==> config.mk <==
export PLATFORM = ihp-sg13g2
export DESIGN_NAME = round_key_store_flat
export DESIGN_NICKNAME = d
export VERILOG_FILES = /design/src/rtl/aes_key_pkg.sv /design/src/rtl/round_key_store_if.sv /design/src/rtl/round_key_ram.sv /design/src/rtl/round_key_store.sv /design/src/flat_wrapper.sv
export SDC_FILE = /design/constraint.sdc
export NUM_CORES = 2
export LEC_CHECK = 0
export BUFFER_PORTS_ARGS = -buffer_cell sg13g2_buf_2
export CORE_MARGIN = 20
export CORE_UTILIZATION = 40
export CTS_BUF_LIST = sg13g2_buf_4 sg13g2_buf_8 sg13g2_buf_16
export CTS_CLUSTER_SIZE = 6
export DETAILED_ROUTE_END_ITERATION = 7
export MAX_ROUTING_LAYER = Metal4
export PLACE_DENSITY = 0.64
export SETUP_SLACK_MARGIN = 0.4
export SYNTH_ARGS = -nofsm -noshare
export SYNTH_HDL_FRONTEND = slang
export SYNTH_HIERARCHICAL = 1
export SYNTH_SLANG_ARGS = --single-unit
export TNS_END_PERCENT = 10
==> constraint.sdc <==
create_clock -name clk -period 3.2 [get_ports clk]
set_clock_uncertainty 0.1 [all_clocks]
set_input_delay 0.64 -clock clk [delete_from_list [all_inputs] [get_ports clk]]
set_output_delay 0.64 -clock clk [all_outputs]
set_load 0.01 [all_outputs]
==> src/rtl/aes_key_pkg.sv <==
// aes_key_pkg: shared constants and types for the AES-128 round-key store.
//   NUM_KEYS / KEY_W / ADDR_W : store geometry (slot addresses 1..NUM_KEYS)
//   rd_state_e                : replay FSM state encoding
//   DIR_ENC / DIR_DEC         : replay direction (ascending / descending)
//   byte_parity()             : even parity per byte, used when
//                               ROUND_KEY_STORE_PARITY_EN is defined
package aes_key_pkg;

  localparam int unsigned NUM_KEYS  = 11;
  localparam int unsigned KEY_W     = 128;
  localparam int unsigned ADDR_W    = 4;
  localparam int unsigned KEY_BYTES = KEY_W / 8;

  typedef logic [KEY_W-1:0]     key_t;
  typedef logic [ADDR_W-1:0]    addr_t;
  typedef logic [KEY_BYTES-1:0] kpar_t;

  typedef enum logic {
    IDLE = 1'b0,
    RUN  = 1'b1
  } rd_state_e;

  localparam logic DIR_ENC = 1'b0;
  localparam logic DIR_DEC = 1'b1;

  localparam addr_t FIRST_ROUND = addr_t'(1);
  localparam addr_t LAST_ROUND  = addr_t'(NUM_KEYS);

  // Round at which a replay in the given direction ends.
  function automatic addr_t end_round(input logic dir);
    return (dir == DIR_DEC) ? FIRST_ROUND : LAST_ROUND;
  endfunction

  function automatic kpar_t byte_parity(input key_t k);
    kpar_t p;
    p = '0;
    for (int unsigned b = 0; b < KEY_BYTES; b++) begin
      p[b] = ^k[b*8 +: 8];
    end
    return p;
  endfunction

endpackage

==> src/rtl/round_key_store_if.sv <==
// round_key_store_if: replay beat channel from the key store to the cipher.
//   rk_data  : round key (KEY_W)
//   rk_round : round index 1..NUM_KEYS of rk_data
//   rk_valid : beat valid
//   rk_ready : consumer accepts when rk_valid & rk_ready
//   rk_last  : final beat of a replay
// Modports: master = key store, slave = cipher datapath.
interface round_key_store_if;
  import aes_key_pkg::*;

  key_t  rk_data;
  addr_t rk_round;
  logic  rk_valid;
  logic  rk_ready;
  logic  rk_last;

  modport master (
    output rk_data, rk_round, rk_valid, rk_last,
    input  rk_ready
  );

  modport slave (
    input  rk_data, rk_round, rk_valid, rk_last,
    output rk_ready
  );
endinterface

==> src/rtl/round_key_ram.sv <==
// round_key_ram: NUM_KEYS x KEY_W register array, not reset.
//   clk      : write clock
//   we       : write enable
//   waddr    : write slot, 0-based
//   wdata    : write data
//   raddr    : read slot, 0-based (combinational read; out-of-range reads 0)
//   rdata    : read data
//   rpar_err : stored byte parity disagrees with rdata
//              (only with ROUND_KEY_STORE_PARITY_EN defined)
module round_key_ram
  import aes_key_pkg::*;
(
  input  logic  clk,
  input  logic  we,
  input  addr_t waddr,
  input  key_t  wdata,
  input  addr_t raddr,
`ifdef ROUND_KEY_STORE_PARITY_EN
  output logic  rpar_err,
`endif
  output key_t  rdata
);

  key_t slot_q [NUM_KEYS];
  logic in_range;

  assign in_range = (raddr < LAST_ROUND);

  always_ff @(posedge clk) begin
    if (we) slot_q[waddr] <= wdata;
  end

  assign rdata = in_range ? slot_q[raddr] : '0;

`ifdef ROUND_KEY_STORE_PARITY_EN
  kpar_t par_q [NUM_KEYS];

  always_ff @(posedge clk) begin
    if (we) par_q[waddr] <= byte_parity(wdata);
  end

  assign rpar_err = in_range && (|(byte_parity(rdata) ^ par_q[raddr]));
`endif

endmodule

==> src/rtl/round_key_store.sv <==
// round_key_store: captures the 11 AES-128 round keys from the expansion
// block and replays them to the cipher, ascending (encrypt) or descending
// (decrypt), one key per accepted beat.
//   clk, rst_n  : clock, asynchronous active-low reset
//   wr_key      : round key from the expansion block
//   wr_addr     : slot 1..NUM_KEYS to write; 0 or out of range = no write;
//                 1 restarts the load (clears completeness)
//   wr_loaded   : expansion-done level
//   store_ready : every slot written since the last restart and wr_loaded seen
//   rd_start    : replay request pulse, rd_dir sampled with it (0 asc, 1 desc)
//   rd_err      : pulse, replay request rejected (store not ready)
//   rd_abort    : pulse, replay cancelled by a restart
//   rk          : replay beat channel (master side)
//   rk_par_err  : beat failed its byte-parity check
// Optional feature macro: ROUND_KEY_STORE_PARITY_EN (adds parity + rk_par_err).
module round_key_store
  import aes_key_pkg::*;
(
  input  logic  clk,
  input  logic  rst_n,
  input  key_t  wr_key,
  input  addr_t wr_addr,
  input  logic  wr_loaded,
  output logic  store_ready,
  input  logic  rd_start,
  input  logic  rd_dir,
  output logic  rd_err,
  output logic  rd_abort,
`ifdef ROUND_KEY_STORE_PARITY_EN
  output logic  rk_par_err,
`endif
  round_key_store_if.master rk
);

  // ---------------- write side ----------------
  logic                wr_hit;
  logic                restart;
  addr_t               wr_slot;
  logic [NUM_KEYS-1:0] bitmap_q;
  logic                store_ready_q;

  assign wr_hit  = (wr_addr != '0) && (wr_addr <= LAST_ROUND);
  assign restart = (wr_addr == FIRST_ROUND);
  assign wr_slot = wr_addr - FIRST_ROUND;

  always_ff @(posedge clk or negedge rst_n) begin
    if (!rst_n) begin
      bitmap_q      <= '0;
      store_ready_q <= 1'b0;
    end else begin
      if (restart)     bitmap_q <= {{(NUM_KEYS-1){1'b0}}, 1'b1};
      else if (wr_hit) bitmap_q[wr_slot] <= 1'b1;

      if (restart)                       store_ready_q <= 1'b0;
      else if (&bitmap_q && wr_loaded)   store_ready_q <= 1'b1;
    end
  end

  assign store_ready = store_ready_q;

  // ---------------- key array ----------------
  addr_t rd_slot;
  key_t  rd_key;
`ifdef ROUND_KEY_STORE_PARITY_EN
  logic  rd_par_err;
`endif

  round_key_ram u_ram (
    .clk      (clk),
    .we       (wr_hit),
    .waddr    (wr_slot),
    .wdata    (wr_key),
    .raddr    (rd_slot),
`ifdef ROUND_KEY_STORE_PARITY_EN
    .rpar_err (rd_par_err),
`endif
    .rdata    (rd_key)
  );

  // ---------------- replay FSM ----------------
  rd_state_e state_q, state_n;
  logic      dir_q, dir_n;
  addr_t     round_q, round_n;
  logic      valid_q, valid_n;
  logic      last_q, last_n;
  logic      err_n, abort_n;
  logic      err_q, abort_q;
  logic      load;
  key_t      data_q;

  // The array is read at the index the beat register will hold next, so the
  // key is captured in the same edge as the index; a write to the slot being
  // presented therefore only shows at the next advance.
  assign rd_slot = round_n - FIRST_ROUND;

  always_comb begin
    state_n = state_q;
    dir_n   = dir_q;
    round_n = round_q;
    valid_n = valid_q;
    last_n  = last_q;
    err_n   = 1'b0;
    abort_n = 1'b0;
    load    = 1'b0;

    unique case (state_q)
      IDLE: begin
        if (rd_start) begin
          // a restart in the same cycle invalidates the store
          if (store_ready_q && !restart) begin
            state_n = RUN;
            dir_n   = rd_dir;
            round_n = (rd_dir == DIR_DEC) ? LAST_ROUND : FIRST_ROUND;
            valid_n = 1'b1;
            last_n  = (round_n == end_round(rd_dir));
            load    = 1'b1;
          end else begin
            err_n = 1'b1;
          end
        end
      end
      RUN: begin
        if (restart) begin
          state_n = IDLE;
          valid_n = 1'b0;
          last_n  = 1'b0;
          abort_n = 1'b1;
        end else if (valid_q && rk.rk_ready) begin
          if (last_q) begin
            state_n = IDLE;
            valid_n = 1'b0;
            last_n  = 1'b0;
          end else begin
            round_n = (dir_q == DIR_DEC) ? (round_q - FIRST_ROUND)
                                         : (round_q + FIRST_ROUND);
            last_n  = (round_n == end_round(dir_q));
            load    = 1'b1;
          end
        end
      end
      default: state_n = IDLE;
    endcase
  end

  always_ff @(posedge clk or negedge rst_n) begin
    if (!rst_n) begin
      state_q <= IDLE;
      dir_q   <= DIR_ENC;
      round_q <= '0;
      valid_q <= 1'b0;
      last_q  <= 1'b0;
      err_q   <= 1'b0;
      abort_q <= 1'b0;
      data_q  <= '0;
    end else begin
      state_q <= state_n;
      dir_q   <= dir_n;
      round_q <= round_n;
      valid_q <= valid_n;
      last_q  <= last_n;
      err_q   <= err_n;
      abort_q <= abort_n;
      if (load) data_q <= rd_key;
    end
  end

`ifdef ROUND_KEY_STORE_PARITY_EN
  logic par_err_q;

  always_ff @(posedge clk or negedge rst_n) begin
    if (!rst_n)        par_err_q <= 1'b0;
    else if (load)     par_err_q <= rd_par_err;
    else if (!valid_n) par_err_q <= 1'b0;
  end

  assign rk_par_err = par_err_q;
`endif

  assign rk.rk_data  = data_q;
  assign rk.rk_round = round_q;
  assign rk.rk_valid = valid_q;
  assign rk.rk_last  = last_q;
  assign rd_err      = err_q;
  assign rd_abort    = abort_q;

endmodule

==> src/flat_wrapper.sv <==
// flat-port wrapper written by rule: the top's interface ports become plain ports
module round_key_store_flat import aes_key_pkg::*;
  (clk, rst_n, wr_key, wr_addr, wr_loaded, store_ready, rd_start, rd_dir, rd_err, rd_abort, rk_rk_data, rk_rk_round, rk_rk_valid, rk_rk_last, rk_rk_ready);
  round_key_store_if rk_i ();
  input  logic clk;
  input  logic rst_n;
  input  key_t wr_key;
  input  addr_t wr_addr;
  input  logic wr_loaded;
  output logic store_ready;
  input  logic rd_start;
  input  logic rd_dir;
  output logic rd_err;
  output logic rd_abort;
  output wire logic [$bits(rk_i.rk_data)-1:0] rk_rk_data;
  output wire logic [$bits(rk_i.rk_round)-1:0] rk_rk_round;
  output wire logic [$bits(rk_i.rk_valid)-1:0] rk_rk_valid;
  output wire logic [$bits(rk_i.rk_last)-1:0] rk_rk_last;
  input wire logic [$bits(rk_i.rk_ready)-1:0] rk_rk_ready;
  assign rk_rk_data = rk_i.rk_data;
  assign rk_rk_round = rk_i.rk_round;
  assign rk_rk_valid = rk_i.rk_valid;
  assign rk_rk_last = rk_i.rk_last;
  assign rk_i.rk_ready = rk_rk_ready;
  round_key_store u_core (.clk(clk), .rst_n(rst_n), .wr_key(wr_key), .wr_addr(wr_addr), .wr_loaded(wr_loaded), .store_ready(store_ready), .rd_start(rd_start), .rd_dir(rd_dir), .rd_err(rd_err), .rd_abort(rd_abort), .rk(rk_i));
endmodule
; Word-level counts from Yosys, hierarchy flattened
; Memories as Yosys holds them, arrays and structs flattened.
; Cells that the tools add are included.
[classes]
n_addsub = 4
order_cmp = 4
n_eq_ne = 7
n_mux = 45
n_bitwise = 2
n_reduce_logical = 13
[op_table]
columns = cell, count
row1 = 2-to-1 mux 128 bit, 1
row2 = 2-to-1 mux 4 bit, 9
row3 = 2-to-1 mux 1 bit, 27
row4 = 2-to-1 mux 11 bit, 2
row5 = subtractor 4 x 1 -> 4 bit (second input constant), 3
row6 = OR 11 bit, 1
row7 = AND reduction 11 bit, 1
row8 = == test 4 bit, 2
row9 = case mux 1 bit (2 select lines), 4
row10 = case mux 4 bit (2 select lines), 1
row11 = inequality test 3 x 2 -> 1 bit (second input constant), 2
row12 = AND reduction 3 bit, 2
row13 = logical AND 1 bit, 5
row14 = less-than comparator 4 x 5 -> 1 bit (second input constant), 1
row15 = adder 4 x 1 -> 4 bit (second input constant), 1
row16 = demux 1 bit (select 4 bit), 1
row17 = == test 4 x 1 -> 1 bit (second input constant), 1
row18 = >= comparator 4 x 1 -> 1 bit (second input constant), 1
row19 = <= comparator 4 bit (second input constant), 1
row20 = less-than comparator 4 bit (second input constant), 1
row21 = AND reduction 4 bit, 1
row22 = nonzero test 2 bit, 2
row23 = nonzero test 4 bit, 1
row24 = inequality test 2 x 1 -> 1 bit (second input constant), 1
row25 = other kinds (3), 3
[totals]
ff_bits = 150
ramBits = 1408
inputBits = 138
output_inout_bits = 137
wordCells = 86
memories = 1
[mem_list]
columns = name, depth, width, read_ports, rd_clocked_by_memory_dff, wr, line
row1 = u_core.u_ram.slot_q, 11, 128, 1, 0, 1, round_key_ram.sv:24  ; key_t slot_q [NUM_KEYS];

; Logic depth before layout (Yosys ltp)
[logic_depth]
word_depth = 9
depth_mapped = 18
depth_no_buf = 10

; Hierarchy
; Netlist, hierarchy kept.
[modules_own_cells]
columns = module, instances, cells_per_inst, area_each_um2, seq_area_each_um2
row1 = round_key_ram, 1, 4691, 123158.0, 68976.2
row2 = round_key_store, 1, 437, 11387.0, 7348.3

; Least setup slack after synthesis
; OpenSTA, ideal clock, no wires.
[synth_path]
path_type = input to register
startpoint = in wr_addr[0]
endpoint = reg u_core.data_q[11] (netlist: u_core/rk.rk_data[11])
setup_ns = 0.118
t_arrival_ns = 2.274
required_time_ns = 2.982
setup_slack_ns = 0.707
path_stages = 17
n_path_buf = 8
cell_sequence = buf_8 -> nor2b_2 -> nand2_1 -> buf_2 -> nand2_2 -> buf_8 -> buf_16 -> a221oi_1 -> a21oi_1 -> buf_8 -> buf_16 -> buf_16 -> buf_8 -> mux4_1 -> a21oi_1 -> a221oi_1 -> mux2_1
[synth_between]
elab_chain_cells = 9
word_cells_on_any_way = 15
classes_between = add/sub (1) / order compare (1) / eq/ne (1) / mux (9) / reduce/logical (2) / memory (1)
[synth_rtl]
columns = element, line
row1 = "start, declared", flat_wrapper.sv:8  ; input addr_t wr_addr;
row2 = == test 4 x 1 -> 1 bit (*), round_key_store.sv:43  ; assign restart = (wr_addr == FIRST_ROUND);
row3 = logical NOT 1 bit, round_key_store.sv:110  ; if (store_ready_q && !restart) begin
row4 = logical AND 1 bit, round_key_store.sv:110
row5 = 2-to-1 mux 4 bit, round_key_store.sv:110
row6 = 2-to-1 mux 4 bit, round_key_store.sv:108  ; if (rd_start) begin
row7 = case mux 4 bit (2 select lines) (*), round_key_store.sv:106  ; unique case (state_q)
row8 = subtractor 4 x 1 -> 4 bit (*), round_key_store.sv:94  ; assign rd_slot = round_n - FIRST_ROUND;
row9 = named net u_core.rd_slot[2], round_key_store.sv:62  ; addr_t rd_slot;
row10 = memory read (11 x 128 bit) or less-than comparator 4 bit (tied branches), -
row11 = 2-to-1 mux 128 bit (*), round_key_ram.sv:33  ; assign rdata = in_range ? slot_q[raddr] : '0;
row12 = named net u_core.rd_key[11], round_key_store.sv:63  ; key_t rd_key;
row13 = "end signal, assigned", round_key_store.sv:163  ; if (load) data_q <= rd_key;
row14 = "end, declared", round_key_store.sv:89  ; key_t data_q;
; Mark *: on every way through the listed nets, which the timed path passes. The rest lies on a longest branch.
; A chain may end at the register's enable or synchronous reset.

; Worst setup path in the final report
[layout_path]
startpoint = in wr_addr[0]
endpoint = reg u_core.data_q[98] (netlist: u_core/rk.rk_data[98])
; Same word-level chain as after synthesis.

==> flow_metrics.env <==
export IMPL_grt_busiest_layer="Metal2"
export IMPL_synth_common_cells="mux2_1 (1778), dfrbpq_1 (1558), nor2_1 (213), mux4_1 (164), buf_8 (151)"
export IMPL_cp_end_kind="flip-flop"
export IMPL_power_switching_uw=11000
export IMPL_grt_antenna_before_repair=4
export IMPL_synthFlopType="dfrbpq_1"
export IMPL_numCtsBuffers=341
export IMPL_intPower_uw=54600
export IMPL_synth_top_area_cell="dfrbpq_1"
export IMPL_r2r_slack_ns=0.53
export IMPL_htreeDepth=6
export IMPL_drt_pass1_iterations=4
export IMPL_ys_warn_count=5
export IMPL_timing_fmax_ghz=0.366
export IMPL_crit_family="buffers and inverters"
export IMPL_start_kind="input port"
export IMPL_rsz0062_at_grt="true"
export IMPL_period_share_pct=85.4
export IMPL_hold_viol_final=0
export IMPL_seq_power_share_pct=55.3
export IMPL_period_minus_slack_ns=2.73
export IMPL_drv_slew=0
export IMPL_wire_per_inst_um=35.8
export IMPL_layout_drive_gt1_share_pct=12.7
export IMPL_clkPwrFrac_pct=34.9
export IMPL_cp_num_buf_inv=6
export IMPL_first_iter_violations=1770
export IMPL_metal2_usage_pct=21.1
export IMPL_cts_root_buffer="buf_16"
export IMPL_tap_cell_count=0
export IMPL_ant_nets=0
export IMPL_maxCapViolCount=0
export IMPL_power_frac_comb_pct=9.7
export IMPL_synth_distinct_cells=37
export IMPL_setup_viol=0
export IMPL_r2r_cells=14
export IMPL_cp_slowest_stage_delay_ns=0.25
export IMPL_postCtsSetupBuffers=0
export IMPL_final_util_pct=48.4
export IMPL_initial_core_util_pct=40.4
export IMPL_grt_max_degree=17
export IMPL_synthDominantCellAreaShare_pct=56.7
export IMPL_synth_most_common_cell="mux2_1"
export IMPL_wl_metal2_mm=144
export IMPL_critical_path_class="input port to flip-flop"
export IMPL_timing_rr_start="u_core/rk.rk_valid$_DFFE_PN0P_"
export IMPL_synthTopCellsByArea="dfrbpq_1 (57%), mux2_1 (24%), mux4_1 (4.6%), buf_16 (2.7%), buf_8 (2.6%)"
export IMPL_syn_area_sq_um=135000
export IMPL_metal4_usage_pct=0.0921
export IMPL_post_dp_hpwl_mm=200
export IMPL_grt_pass1_vias=49076
export IMPL_worst_slew_pin_slew_ns=0.394
export IMPL_ir_worst_vdd_mv=9.40
export IMPL_critPathRequiredTime_ns=3.44
export IMPL_cp_startpoint="wr_addr[0]"
export IMPL_pin_count=275
export IMPL_grtUsageTotal_pct=12.1
export IMPL_hp_start="u_core/bitmap_q[0]$_DFFE_PN0P_"
export IMPL_dieWidth_um=620
export IMPL_timing_rr_end="u_core/rk.rk_data[98]$_DFFE_PN0P_"
export IMPL_vias_per_cell=5.90
export IMPL_violations="fanout limit"
export IMPL_fin_nets=7583
export IMPL_finalWirelength_mm=267
export IMPL_wl_metal3_mm=120
export IMPL_fin_setup_tns_ns=0
export IMPL_layout_setup_ws_ns=0.468
export IMPL_cp_arrival_ns=2.97
export IMPL_power_density_nw_per_um2=408
export IMPL_p_leak_uw=12.0
export IMPL_cts_tree="built"
export IMPL_syn_inst=5128
export IMPL_maxSlewHeadroom_pct=84.3
export IMPL_switching_share_pct=16.8
export IMPL_gr_total_overflow=0
export IMPL_avgSynthCellArea_sq_um=26.2
export IMPL_row_count=152
export IMPL_synth_ff_latch_count=1558
export IMPL_yosysSeqAreaShare_pct=56.7
export IMPL_port_buffers=274
export IMPL_hold_path_depth=1
export IMPL_syn_to_final_growth_pct=19.6
export IMPL_place_gp_congestion=0.608
export IMPL_cp_max_fo=8
export IMPL_die_h_um=620
export IMPL_wl_metal4_mm=3.55
export IMPL_min_to="u_core/bitmap_q[0]$_DFFE_PN0P_"
export IMPL_drv_fanout=1
export IMPL_min_path_type="flip-flop to flip-flop"
export IMPL_fp_coreArea_sq_um=333000
export IMPL_crit_slowest_cell="buf_1"
export IMPL_fillers=17904
export IMPL_clk_latency_ns=0.45
export IMPL_dieArea_sq_um=384000
export IMPL_status="complete, but fails checks"
export IMPL_grt_pass1_wl_mm=395
export IMPL_use_metal3_pct=14.5
export IMPL_crit_chain="buf_2 -> nor2b_2 -> and2_1 -> buf_1 -> nor2_1 -> a221oi_1 -> o21ai_1 -> buf_8 -> nand2b_1 -> buf_4 -> buf_2 -> buf_1 -> nor2_1 -> nor3_1 -> nand2b_1 -> mux2_1"
export IMPL_postLayoutCellArea_sq_um=161000
export IMPL_drc_errors=0
export IMPL_vias=43957
export IMPL_cts_buffer_depth=4
export IMPL_pre_cts_slack_ns=-0.0337
export IMPL_place_area_sq_um=145000
export IMPL_clk_pin_slew_ns=0.02
export IMPL_cts_sinks=1558
export IMPL_diodes=0
-- cells by family after synthesis --
| group | after synthesis | synth area share (%) |
|---|---|---|
| compound gates | 390 | 2.88 |
| xor+xnor | 4 | 0.0432 |
| buf+inv | 551 | 7.46 |
| flops | 1558 | 56.7 |
| mux | 1942 | 28.6 |
| other cells | 1 | 0.00539 |
| simple gates | 682 | 4.26 |
-- repair_timing --
action / in CTS / in global routing
resized for setup: 0 / 3
endpoints found under the hold margin: 0 / 0
hold buffers: 0 / 0
setup endpoints to repair: 0 / 36
-- worst max path at each step --
stage / endpoint / cells after the start
after floorplan: u_core/rk.rk_data[11]$_DFFE_PN0P_ / 17
final: u_core/rk.rk_data[98]$_DFFE_PN0P_ / 16
after detailed placement: u_core/rk.rk_data[98]$_DFFE_PN0P_ / 16
after CTS: u_core/rk.rk_data[98]$_DFFE_PN0P_ / 14
after global routing: u_core/rk.rk_data[72]$_DFFE_PN0P_ / 14
after global placement: u_core/rk.rk_data[98]$_DFFE_PN0P_ / 16
-- layout by cell type (no fill, tap or decap), types with 66 or more instances in the layout --
cell      count
buf_1       507
tiehi      1408
nand3_1      66
dfrbpq_1   1558
a21oi_1     123
mux2_1     1778
nand2_1     104
a22oi_1      96
buf_2       462
mux4_1      164
o21ai_1     139
buf_16      355
nor3_1       86
nand2b_1    122
nor2_1      211
-- power by group through the flow --
stage / Clock [uW] / Combinational (uW) / Sequential [uW]
after floorplan: 0 / 5480 / 35700
after global placement: 0 / 6190 / 36400
after detailed placement: 0 / 6310 / 36500
after CTS: 23100 / 6410 / 36400
after global routing: 23900 / 7010 / 36800
final: 23000 / 6390 / 36300
-- area by class of cell --
class | instances | area, sq um | share of cell area (%)
sequential | 1558 | 76300 | 47.4
timing repair buffer | 1075 | 9990 | 6.20
clock buffer | 353 | 16000 | 9.95
clock inverter | 1 | 7.26 | 0.00451
multi-input combinational | 3018 | 48200 | 29.9
inverter | 43 | 238 | 0.148
tie | 1408 | 10200 | 6.35
-- metrics by stage --
stage	hold WS, ns	cells	power (uW)
2_1_floorplan	0.163	6535	41200
3_3_place_gp	0.180	7102	42500
3_5_place_dp	0.178	7102	42800
4_1_cts	0.0862	7456	65800
5_1_grt	0.0910	7456	67700
6_report	0.181	7456	65700
-- layer usage --
layer   share of wire (%)  vias up
Metal5                  0        -
Metal4                1.3        0
Metal3                 45      473
Metal2                 54    20432
Metal1                  -    23052
-- registers in the layout (all words and copies together) (netlist names), 4 cells and up --
name                 count
u_core/rk.rk_round       4
u_core/bitmap_q         11
u_core/rk.rk_data      128
u_core/u_ram/slot_q   1408
Note: power is estimated with default switching activity, not from simulation.
